**src/rtl/urv_lsu_writeback.sv**
```systemverilog
// urv_lsu_writeback: load/store unit and write-back stage of the uRV pipeline.
// Runs the data-memory handshake and extracts and extends load data. Detects bus errors,
// timeouts and misaligned accesses, and passes non-memory results straight to the register file.
// Optional: define URV_LSU_MISALIGN_SPLIT_EN so that a misaligned access crossing a bus-word
// boundary is carried out as two aligned transactions instead of faulting.
module urv_lsu_writeback #(
    parameter int unsigned XLEN           = 32,
    parameter int unsigned TIMEOUT_CYCLES = 255
) (
    input  logic              clk_i,
    input  logic              rst_n_i,
    input  logic              x_valid_i,
    input  logic              x_load_i,
    input  logic              x_store_i,
    input  logic [2:0]        x_fun_i,
    input  logic [XLEN-1:0]   x_dm_addr_i,
    input  logic [XLEN-1:0]   x_store_data_i,
    input  logic [4:0]        x_rd_i,
    input  logic [XLEN-1:0]   x_rd_value_i,
    input  logic              x_rd_write_i,
    output logic              dm_req_o,
    output logic              dm_we_o,
    output logic [XLEN-1:0]   dm_addr_o,
    output logic [XLEN/8-1:0] dm_be_o,
    output logic [XLEN-1:0]   dm_wdata_o,
    input  logic [XLEN-1:0]   dm_rdata_i,
    input  logic              dm_ack_i,
    input  logic              dm_err_i,
    output logic              w_stall_req_o,
    output logic [4:0]        rf_rd_o,
    output logic [XLEN-1:0]   rf_rd_value_o,
    output logic              rf_rd_write_o,
    output logic              w_fault_o,
    output logic [XLEN-1:0]   w_fault_addr_o
);
    localparam int unsigned NB = XLEN / 8;
    localparam int unsigned OW = $clog2(NB);

    typedef enum logic [2:0] {StIdle, StAccess, StAccessLo, StAccessHi, StDone} state_e;

    state_e          r_state;
    logic [XLEN-1:0] r_addr;        // original (possibly unaligned) address
    logic [XLEN-1:0] r_bus_addr;
    logic [NB-1:0]   r_be;
    logic [XLEN-1:0] r_wdata;
    logic [XLEN-1:0] r_rdata;
    logic [2:0]      r_fun;
    logic [4:0]      r_rd;
    logic            r_load;
    logic            r_we;
    logic            r_fault;
    logic [XLEN-1:0] r_fault_addr;
    logic [31:0]     r_cnt;

    logic            w_mem_op;
    logic            w_legal;
    logic            w_aligned;
    logic            w_in_access;
    logic            w_timeout;
    logic [OW-1:0]   w_off;
    logic [2:0]      w_amask;
    logic [7:0]      w_bmask8;
    logic [NB-1:0]   w_be;
    logic [XLEN-1:0] w_wdata_rep;
    logic [XLEN-1:0] w_base_addr;
    logic [XLEN-1:0] w_lane;
    logic [XLEN-1:0] w_load_val;

    // Decode the X-stage request: legality, alignment, lane enables and replicated store data.
    always_comb begin
        w_mem_op    = x_valid_i & (x_load_i | x_store_i);
        w_off       = x_dm_addr_i[OW-1:0];
        w_legal     = (x_fun_i != 3'b111) &&
                      ((XLEN == 64) || ((x_fun_i != 3'b011) && (x_fun_i != 3'b110)));
        case (x_fun_i[1:0])
            2'd0: begin
                w_amask     = 3'b000;
                w_bmask8    = 8'h01;
                w_wdata_rep = {NB{x_store_data_i[7:0]}};
            end
            2'd1: begin
                w_amask     = 3'b001;
                w_bmask8    = 8'h03;
                w_wdata_rep = {(NB/2){x_store_data_i[15:0]}};
            end
            2'd2: begin
                w_amask     = 3'b011;
                w_bmask8    = 8'h0f;
                w_wdata_rep = {(NB/4){x_store_data_i[31:0]}};
            end
            default: begin
                w_amask     = 3'b111;
                w_bmask8    = 8'hff;
                w_wdata_rep = x_store_data_i;
            end
        endcase
        w_aligned   = (x_dm_addr_i[2:0] & w_amask) == 3'b000;
        w_be        = w_bmask8[NB-1:0] << w_off;
        w_base_addr = {x_dm_addr_i[XLEN-1:OW], {OW{1'b0}}};
    end

`ifdef URV_LSU_MISALIGN_SPLIT_EN
    logic [NB-1:0]     r_be_hi;
    logic [XLEN-1:0]   r_wdata_hi;
    logic [XLEN-1:0]   r_rdata_hi;
    logic [XLEN-1:0]   w_data_sz;
    logic [2*NB-1:0]   w_be_wide;
    logic [2*XLEN-1:0] w_wdata_wide;
    logic              w_cross;

    // Misaligned stores need the data shifted into place over a two-word window, not replicated.
    always_comb begin
        case (x_fun_i[1:0])
            2'd0:    w_data_sz = XLEN'(x_store_data_i[7:0]);
            2'd1:    w_data_sz = XLEN'(x_store_data_i[15:0]);
            2'd2:    w_data_sz = XLEN'(x_store_data_i[31:0]);
            default: w_data_sz = x_store_data_i;
        endcase
        w_be_wide    = {{NB{1'b0}}, w_bmask8[NB-1:0]} << w_off;
        w_wdata_wide = {{XLEN{1'b0}}, w_data_sz} << {w_off, 3'b000};
        w_cross      = |w_be_wide[2*NB-1:NB];
    end
`endif

    // Pick the addressed lane out of the captured read data and extend it per size code.
    always_comb begin
`ifdef URV_LSU_MISALIGN_SPLIT_EN
        w_lane = XLEN'({r_rdata_hi, r_rdata} >> {r_addr[OW-1:0], 3'b000});
`else
        w_lane = r_rdata >> {r_addr[OW-1:0], 3'b000};
`endif
        case (r_fun)
            3'b000:  w_load_val = XLEN'($signed(w_lane[7:0]));
            3'b001:  w_load_val = XLEN'($signed(w_lane[15:0]));
            3'b010:  w_load_val = XLEN'($signed(w_lane[31:0]));
            3'b100:  w_load_val = XLEN'(w_lane[7:0]);
            3'b101:  w_load_val = XLEN'(w_lane[15:0]);
            3'b110:  w_load_val = XLEN'(w_lane[31:0]);
            default: w_load_val = w_lane;
        endcase
    end

    assign w_in_access = (r_state == StAccess) || (r_state == StAccessLo) ||
                         (r_state == StAccessHi);
    assign w_timeout   = (TIMEOUT_CYCLES != 0) && (r_cnt == TIMEOUT_CYCLES - 1);

    // Transaction FSM: latch the request, run the handshake(s), then spend one cycle in DONE.
    always_ff @(posedge clk_i or negedge rst_n_i) begin
        if (!rst_n_i) begin
            r_state      <= StIdle;
            r_addr       <= '0;
            r_bus_addr   <= '0;
            r_be         <= '0;
            r_wdata      <= '0;
            r_rdata      <= '0;
            r_fun        <= '0;
            r_rd         <= '0;
            r_load       <= 1'b0;
            r_we         <= 1'b0;
            r_fault      <= 1'b0;
            r_fault_addr <= '0;
            r_cnt        <= '0;
`ifdef URV_LSU_MISALIGN_SPLIT_EN
            r_be_hi      <= '0;
            r_wdata_hi   <= '0;
            r_rdata_hi   <= '0;
`endif
        end else begin
            unique case (r_state)
                StIdle: begin
                    r_cnt <= '0;
                    if (w_mem_op) begin
                        r_addr     <= x_dm_addr_i;
                        r_bus_addr <= w_base_addr;
                        r_fun      <= x_fun_i;
                        r_rd       <= x_rd_i;
                        r_load     <= x_load_i;
                        r_we       <= ~x_load_i;
                        r_be       <= w_be;
                        r_wdata    <= w_wdata_rep;
                        r_fault    <= 1'b0;
                        if (w_legal && w_aligned) begin
                            r_state <= StAccess;
`ifdef URV_LSU_MISALIGN_SPLIT_EN
                        end else if (w_legal && !w_cross) begin
                            r_be    <= w_be_wide[NB-1:0];
                            r_wdata <= w_wdata_wide[XLEN-1:0];
                            r_state <= StAccess;
                        end else if (w_legal) begin
                            r_be       <= w_be_wide[NB-1:0];
                            r_wdata    <= w_wdata_wide[XLEN-1:0];
                            r_be_hi    <= w_be_wide[2*NB-1:NB];
                            r_wdata_hi <= w_wdata_wide[2*XLEN-1:XLEN];
                            r_state    <= StAccessLo;
`endif
                        end else begin
                            r_fault      <= 1'b1;
                            r_fault_addr <= x_dm_addr_i;
                            r_state      <= StDone;
                        end
                    end
                end
                StAccess, StAccessLo, StAccessHi: begin
                    r_cnt <= r_cnt + 32'd1;
                    if (dm_err_i || w_timeout) begin
                        r_fault      <= 1'b1;
                        r_fault_addr <= r_addr;
                        r_cnt        <= '0;
                        r_state      <= StDone;
                    end else if (dm_ack_i) begin
                        r_cnt <= '0;
`ifdef URV_LSU_MISALIGN_SPLIT_EN
                        if (r_state == StAccessLo) begin
                            r_rdata    <= dm_rdata_i;
                            r_be       <= r_be_hi;
                            r_wdata    <= r_wdata_hi;
                            r_bus_addr <= r_bus_addr + XLEN'(NB);
                            r_state    <= StAccessHi;
                        end else if (r_state == StAccessHi) begin
                            r_rdata_hi <= dm_rdata_i;
                            r_state    <= StDone;
                        end else begin
                            r_rdata <= dm_rdata_i;
                            r_state <= StDone;
                        end
`else
                        r_rdata <= dm_rdata_i;
                        r_state <= StDone;
`endif
                    end
                end
                default: begin
                    r_fault <= 1'b0;
                    r_state <= StIdle;
                end
            endcase
        end
    end

    // Bus, stall and register-file outputs; IDLE forwards non-memory results unregistered.
    always_comb begin
        dm_req_o       = w_in_access;
        dm_we_o        = w_in_access & r_we;
        dm_addr_o      = r_bus_addr;
        dm_be_o        = w_in_access ? r_be : '0;
        dm_wdata_o     = r_wdata;
        w_stall_req_o  = (w_mem_op && (r_state != StDone)) || w_in_access;
        w_fault_o      = (r_state == StDone) && r_fault;
        w_fault_addr_o = r_fault_addr;
        rf_rd_o        = '0;
        rf_rd_value_o  = '0;
        rf_rd_write_o  = 1'b0;
        if (r_state == StDone) begin
            rf_rd_o       = r_rd;
            rf_rd_value_o = w_load_val;
            rf_rd_write_o = r_load & ~r_fault;
        end else if (r_state == StIdle) begin
            rf_rd_o       = x_rd_i;
            rf_rd_value_o = x_rd_value_i;
            rf_rd_write_o = x_valid_i & x_rd_write_i & ~w_mem_op;
        end
    end
endmodule

```
**config.mk**
```make
export PLATFORM = ihp-sg13g2
export DESIGN_NAME = urv_lsu_writeback
export DESIGN_NICKNAME = d
export VERILOG_FILES = /design/src/rtl/urv_lsu_writeback.sv
export SDC_FILE = /design/constraint.sdc
export NUM_CORES = 1
export LEC_CHECK = 0
export ABC_AREA = 1
export BUFFER_PORTS_ARGS = -buffer_cell sg13g2_buf_4
export CORE_AREA = 22 22 216 219
export DETAILED_ROUTE_END_ITERATION = 16
export DIE_AREA = 0 0 238 241
export PLACE_DENSITY = 0.7
export SLEW_MARGIN = 0
export SYNTH_ARGS = -nofsm -noshare
export SYNTH_HDL_FRONTEND = slang
export SYNTH_SLANG_ARGS = --single-unit
```
**constraint.sdc**
```tcl
create_clock -name clk_i -period 1.7 [get_ports clk_i]
set_input_delay 0.17 -clock clk_i [delete_from_list [all_inputs] [get_ports clk_i]]
set_output_delay 0.17 -clock clk_i [all_outputs]
set_load 0.01 [all_outputs]
```
* After elaboration in Yosys (flattened, before gate mapping)
Cells that the tools add are included.
** Storage, ports and cells
- Input port bits :: 144
- Word-level logic and storage cells :: 92
- Output and inout bits :: 142
- Flip-flop bits (word level) :: 208
** Operators by class
- Shifts and indexed selects :: 2
- Multiplexer cells :: 27
- Equal/unequal tests :: 18
- Reductions and logical operators :: 20
- Bitwise logic cells :: 11
- Add/subtract/negate cells :: 1
** Operators with widths (number)
- two-way mux 32 bit :: 7
- one-hot mux 32 bit (2 select lines) :: 3
- one-hot mux 32 bit (4 select lines) :: 1
- adder 32 x 1 -> 32 bit (second input constant) :: 1
- == test 32 x 8 -> 1 bit (second input constant) :: 1
- >> shifter 32 x 5 -> 32 bit :: 1
- two-way mux 3 bit :: 4
- != test 3 bit (second input constant) :: 4
- one-hot mux 4 bit (3 select lines) :: 1
- two-way mux 5 bit :: 2
- == test 3 bit (second input constant) :: 3
- zero test 3 bit :: 3
- one-hot mux 3 bit (3 select lines) :: 1
- == test 3 x 1 -> 1 bit (second input constant) :: 2
- == test 3 x 2 -> 1 bit (second input constant) :: 2
- != test 2 bit (second input constant) :: 3
- one-hot mux 3 bit (2 select lines) :: 1
- AND reduction 2 bit :: 3
- bitwise AND 1 bit :: 5
- logical AND 1 bit :: 5
- two-way mux 1 bit :: 5
- logical OR 1 bit :: 4
- two-way mux 4 bit :: 1
- NOT 1 bit :: 4
- other kinds (12) :: 12

* Depth between registers and ports, before layout
- Word-level depth :: 8
- Mapped depth :: 14
- Gate-level depth less buffers :: 14

* Worst setup path after synthesis
OpenSTA, ideal clock, no wires.
- Path type :: flip-flop to output port
- Start :: reg r_addr[0]
- End :: out rf_rd_value_o[30]
- Buffers on the path :: 5
- Path slack :: 320 ps
- Data required time :: 1530 ps
- Data arrival time :: 1210 ps
- Cell stages (with the launch flop) :: 12
- Cells stage by stage :: dfrbpq_1 -> buf_1 -> buf_2 -> o21ai_1 -> nand4_1 -> buf_1 -> and2_1 -> buf_1 -> buf_2 -> o21ai_1 -> nand2_1 -> o21ai_1
** Between the ends
- Longest elaborated chain between the ends :: 3
** Ends and longest elaborated chain
- start: declaration :: line 42 : logic [XLEN-1:0] r_addr;
- start signal: assignment :: line 173 : r_addr <= x_dm_addr_i;
- >> shifter 32 x 5 -> 32 bit :: line 130 : w_lane = r_rdata >> {r_addr[OW-1:0], 3'b000};
- one-hot mux 32 bit (4 select lines) :: line 132 : case (r_fun)
- two-way mux 32 bit :: line 253 : if (r_state == StDone) begin
- end: declaration :: line 31 : output logic [XLEN-1:0] rf_rd_value_o,
No other way between the ends.

* Worst setup path in the final report
- Start :: reg r_addr[0]
- End :: out rf_rd_value_o[19]
The elaborated chain is that of the path after synthesis.

==> impl_metrics.csv <==
group,metric,value,unit
setup_path,end_kind,"output port",
sta,max_slew.worst_pin.slew,423.2,ps
floorplanning,die_y,241,um
sta,drv_fanout,1,
global_routing,grtUsagemetal2,26.22,%
global_routing,grt_max_degree,17,
place,hpwl,35.21,mm
run_status,status,"finished with violations",
clock_network,cts-root-buf,"buf_8",
synth,syn_inst,1165,
clock_network,cts_tree,"done",
sta,relSlewSlack,83.12,%
clock_network,clock_latency,380,ps
finish,nFillCells,1854,
setup_path,r2r_setup_slack,90,ps
floorplanning,die_w,238,um
finish,seq_area,8686,sq um
global_routing,grt_usage,10.28,%
worst_hold_path,whs_endpoint,"dm_wdata_o[25]$_DFFE_PN0P_",
floorplanning,fp.dieArea,57360,sq um
global_routing,grt.metal3_usage,16.07,%
sta,slew_violations,0,
sta,setup_violations,8,
setup_path,rr_endpoint,"r_rdata[5]$_DFFE_PN0P_",
sta,clock_skew,8.358,ps
global_routing,grtUsagemetal4,0.007652,%
global_routing,antenna_found_initial,0,
pwr,peakVddDrop,14570,uV
sta,rsz0062_at_grt,"yes",
setup_path,cp.required,1530,ps
clock_network,clkTransAtPathRegs,30,ps
setup_path,cp_max_fo,8,
synth,synth_flop_cell,"dfrbpq_1",
setup_path,r2r_cells,11,
finish,synthToLayoutAreaGrowth,47.27,%
global_routing,grt_remaining_overflow,0,
synth,synth.avg_cell_area,14.33,sq um
synth,yosysWarnings,1,
floorplanning,taps,0,
place,gp_congestion,0.5911,
global_routing,grt_pass1_wl,68.34,mm
synth,ys_seq_area_share,51.96,%
routing,routed_wl,45.30,mm
finish,multi_input_area,6450,sq um
sta,period_share,101.3,%
setup_path,critPathArrivalTime,1550,ps
pwr,power.leakage,1015,nW
sta,setup_slack,-22.35,ps
floorplanning,start_util,44.64,%
routing,first_pass_iters,5,
synth,ys_seq_elements,177,
finish,n_antenna_cell,0,
setup_path,reg2reg_from,"r_cnt[4]$_DFFE_PN0P_",
clock_network,numCtsBuffers,49,
finish,drive_above_1_share,24.97,%
floorplanning,core,37380,sq um
worst_hold_path,hp-class,"primary input to flip-flop",
finish,final_nets,1793,
run,cap_violations,0,
run_status,violations,"max-fanout violations, negative setup slack",
routing,routedWlPerCell,27.25,um
global_routing,first_global_vias,9815,
finish,postLayoutCoreUtil,65.74,%
floorplanning,rows,51,
global_routing,grt.busiest_layer,"Metal2",
place,port_buffers,283,
routing,vias,9476,
pwr,p_per_area,794.0,nW/um^2
sta,hold_violations,0,
sta,fin_crit,1722,ps
synth,synthesis.area,16690,sq um
sta,hold_ws,21.30,ps
clock_network,cts_buffer_depth,3,
routing,drt_iter0_drc,557,
sta,fmax,580.6,MHz
routing,post-route-drc-count,0,
setup_path,cp-start-kind,"flip-flop",
setup_path,path_class,"flip-flop to output port",
routing,viasPerCell,5.702,
clock_network,clock_sinks,177,
worst_hold_path,hold_depth,3,
clock_network,htreeDepth,5,
routing,ant_nets,0,
floorplanning,ioPinCount,286,
worst_hold_path,min_from,"x_store_data_i[9]",
synth,ys_types,28,
-- where the power goes --
| group | switching [mW] | internal (mW) |
|---|---|---|
| Sequential | 0.723 | 7.92 |
| Clock | 1.37 | 2.82 |
| Combinational | 3.40 | 3.28 |
-- layout by cell type (no fill, tap or decap), drive strengths merged, types with 4 or more instances in the layout --
cell type    synthesis  final
a21o                10     10
a21oi              145    145
buf                 97    490
dfrbpq             177    177
dlygate4sd3          0     88
inv                169    184
mux2                22     22
nand2              157    157
nand2b               4      4
nand3               32     32
nand4                7      7
nor2               134    134
nor3                25     25
nor4                 9      9
o21ai              161    161
-- cell usage after synthesis, types with 7 or more instances --
master	count	area (sq um)
a21oi_1	145	1315
inv_1	167	909.0
nor4_1	9	97.98
o21ai_1	161	1461
nand4_1	7	76.20
buf_2	7	63.50
dfrbpq_1	177	8671
nor3_1	21	190.5
a21o_1	10	127.0
nand2_1	153	1110
nor2_1	131	950.7
buf_1	90	653.2
mux2_1	22	399.2
nand3_1	32	290.3
-- worst max path at each step --
stage,startpoint,endpoint,cells after the start
finish,r_addr[0]$_DFFE_PN0P_,rf_rd_value_o[19],11
global route,r_rdata[23]$_DFFE_PN0P_,rf_rd_value_o[19],11
CTS,r_rdata[23]$_DFFE_PN0P_,rf_rd_value_o[22],11
detailed placement,r_cnt[22]$_DFFE_PN0P_,w_fault_addr_o[8]$_DFFE_PN0P_,11
global placement,r_cnt[30]$_DFFE_PN0P_,w_fault_addr_o[30]$_DFFE_PN0P_,8
floorplan,r_addr[0]$_DFFE_PN0P_,rf_rd_value_o[30],11
-- registers in the layout (all words and copies together), names as in the netlist --
name            cells
dm_wdata_o         32
r_addr             32
r_be                4
r_cnt              32
r_fault             1
r_fun               3
r_load              1
r_rd                5
r_rdata            32
r_state             2
r_we                1
w_fault_addr_o     32
-- critical path, cell delays in order, from the launching register on --
cell and delay, ps:
dfrbpq_2 230, nand2_1 60, o21ai_1 50, inv_1 70
nand2_2 40, nand4_1 130, and2_2 170, buf_2 100
o21ai_1 70, nand2_2 100, o21ai_1 50, buf_4 120
-- logic make-up after synthesis --
family                    after synthesis  synth area share, %
xor gates and xnor gates                1              0.08698
and+or+nand+nor                       378                17.99
DFF                                   177                51.96
other                                   1              0.04349
AOI/OAI and AO/OA                     320                17.70
buffers and inverters                 266                9.828
muxes                                  22                2.392
-- area by class of cell --
cell class              instances  share of cell area (%)
clock buffers                  49                   6.120
clock inverters                15                  0.3322
inverters                     169                   3.765
multi-input cells             721                   26.24
flip-flops and latches        177                   35.34
tie cells                       2                 0.05906
repair buffers                529                   28.14
-- what timing repair did --
item                       in CTS  in global routing
hold endpoints to repair       88                  0
setup buffers                   6                 11
hold buffers                   88                  0
gates resized for setup        24                 31
gates cloned                    0                  0
setup endpoints to repair      36                 67
pin swaps                       4                 14
-- metrics by stage --
step / total power, mW / setup TNS [ps] / instances / cell area, sq um / setup WS [ps]
after floorplan: 11.47 / 0 / 1166 / 16700 / 320.5
after global placement: 14.83 / 0 / 1494 / 21220 / 173.7
after detailed placement: 14.92 / 0 / 1494 / 21220 / 89.14
after CTS: 19.40 / -3.636 / 1652 / 24360 / -3.483
after global routing: 20.48 / -2547 / 1662 / 24580 / -135.5
final: 19.51 / -71.21 / 1662 / 24580 / -22.35
-- per-layer routing --
metal / vias up / routed length [um]
Metal1: 4870 / -
Metal2: 4381 / 24110
Metal3: 223 / 19700
Metal4: 2 / 1472
Metal5: - / 11
(Power assumes the default switching activity.)
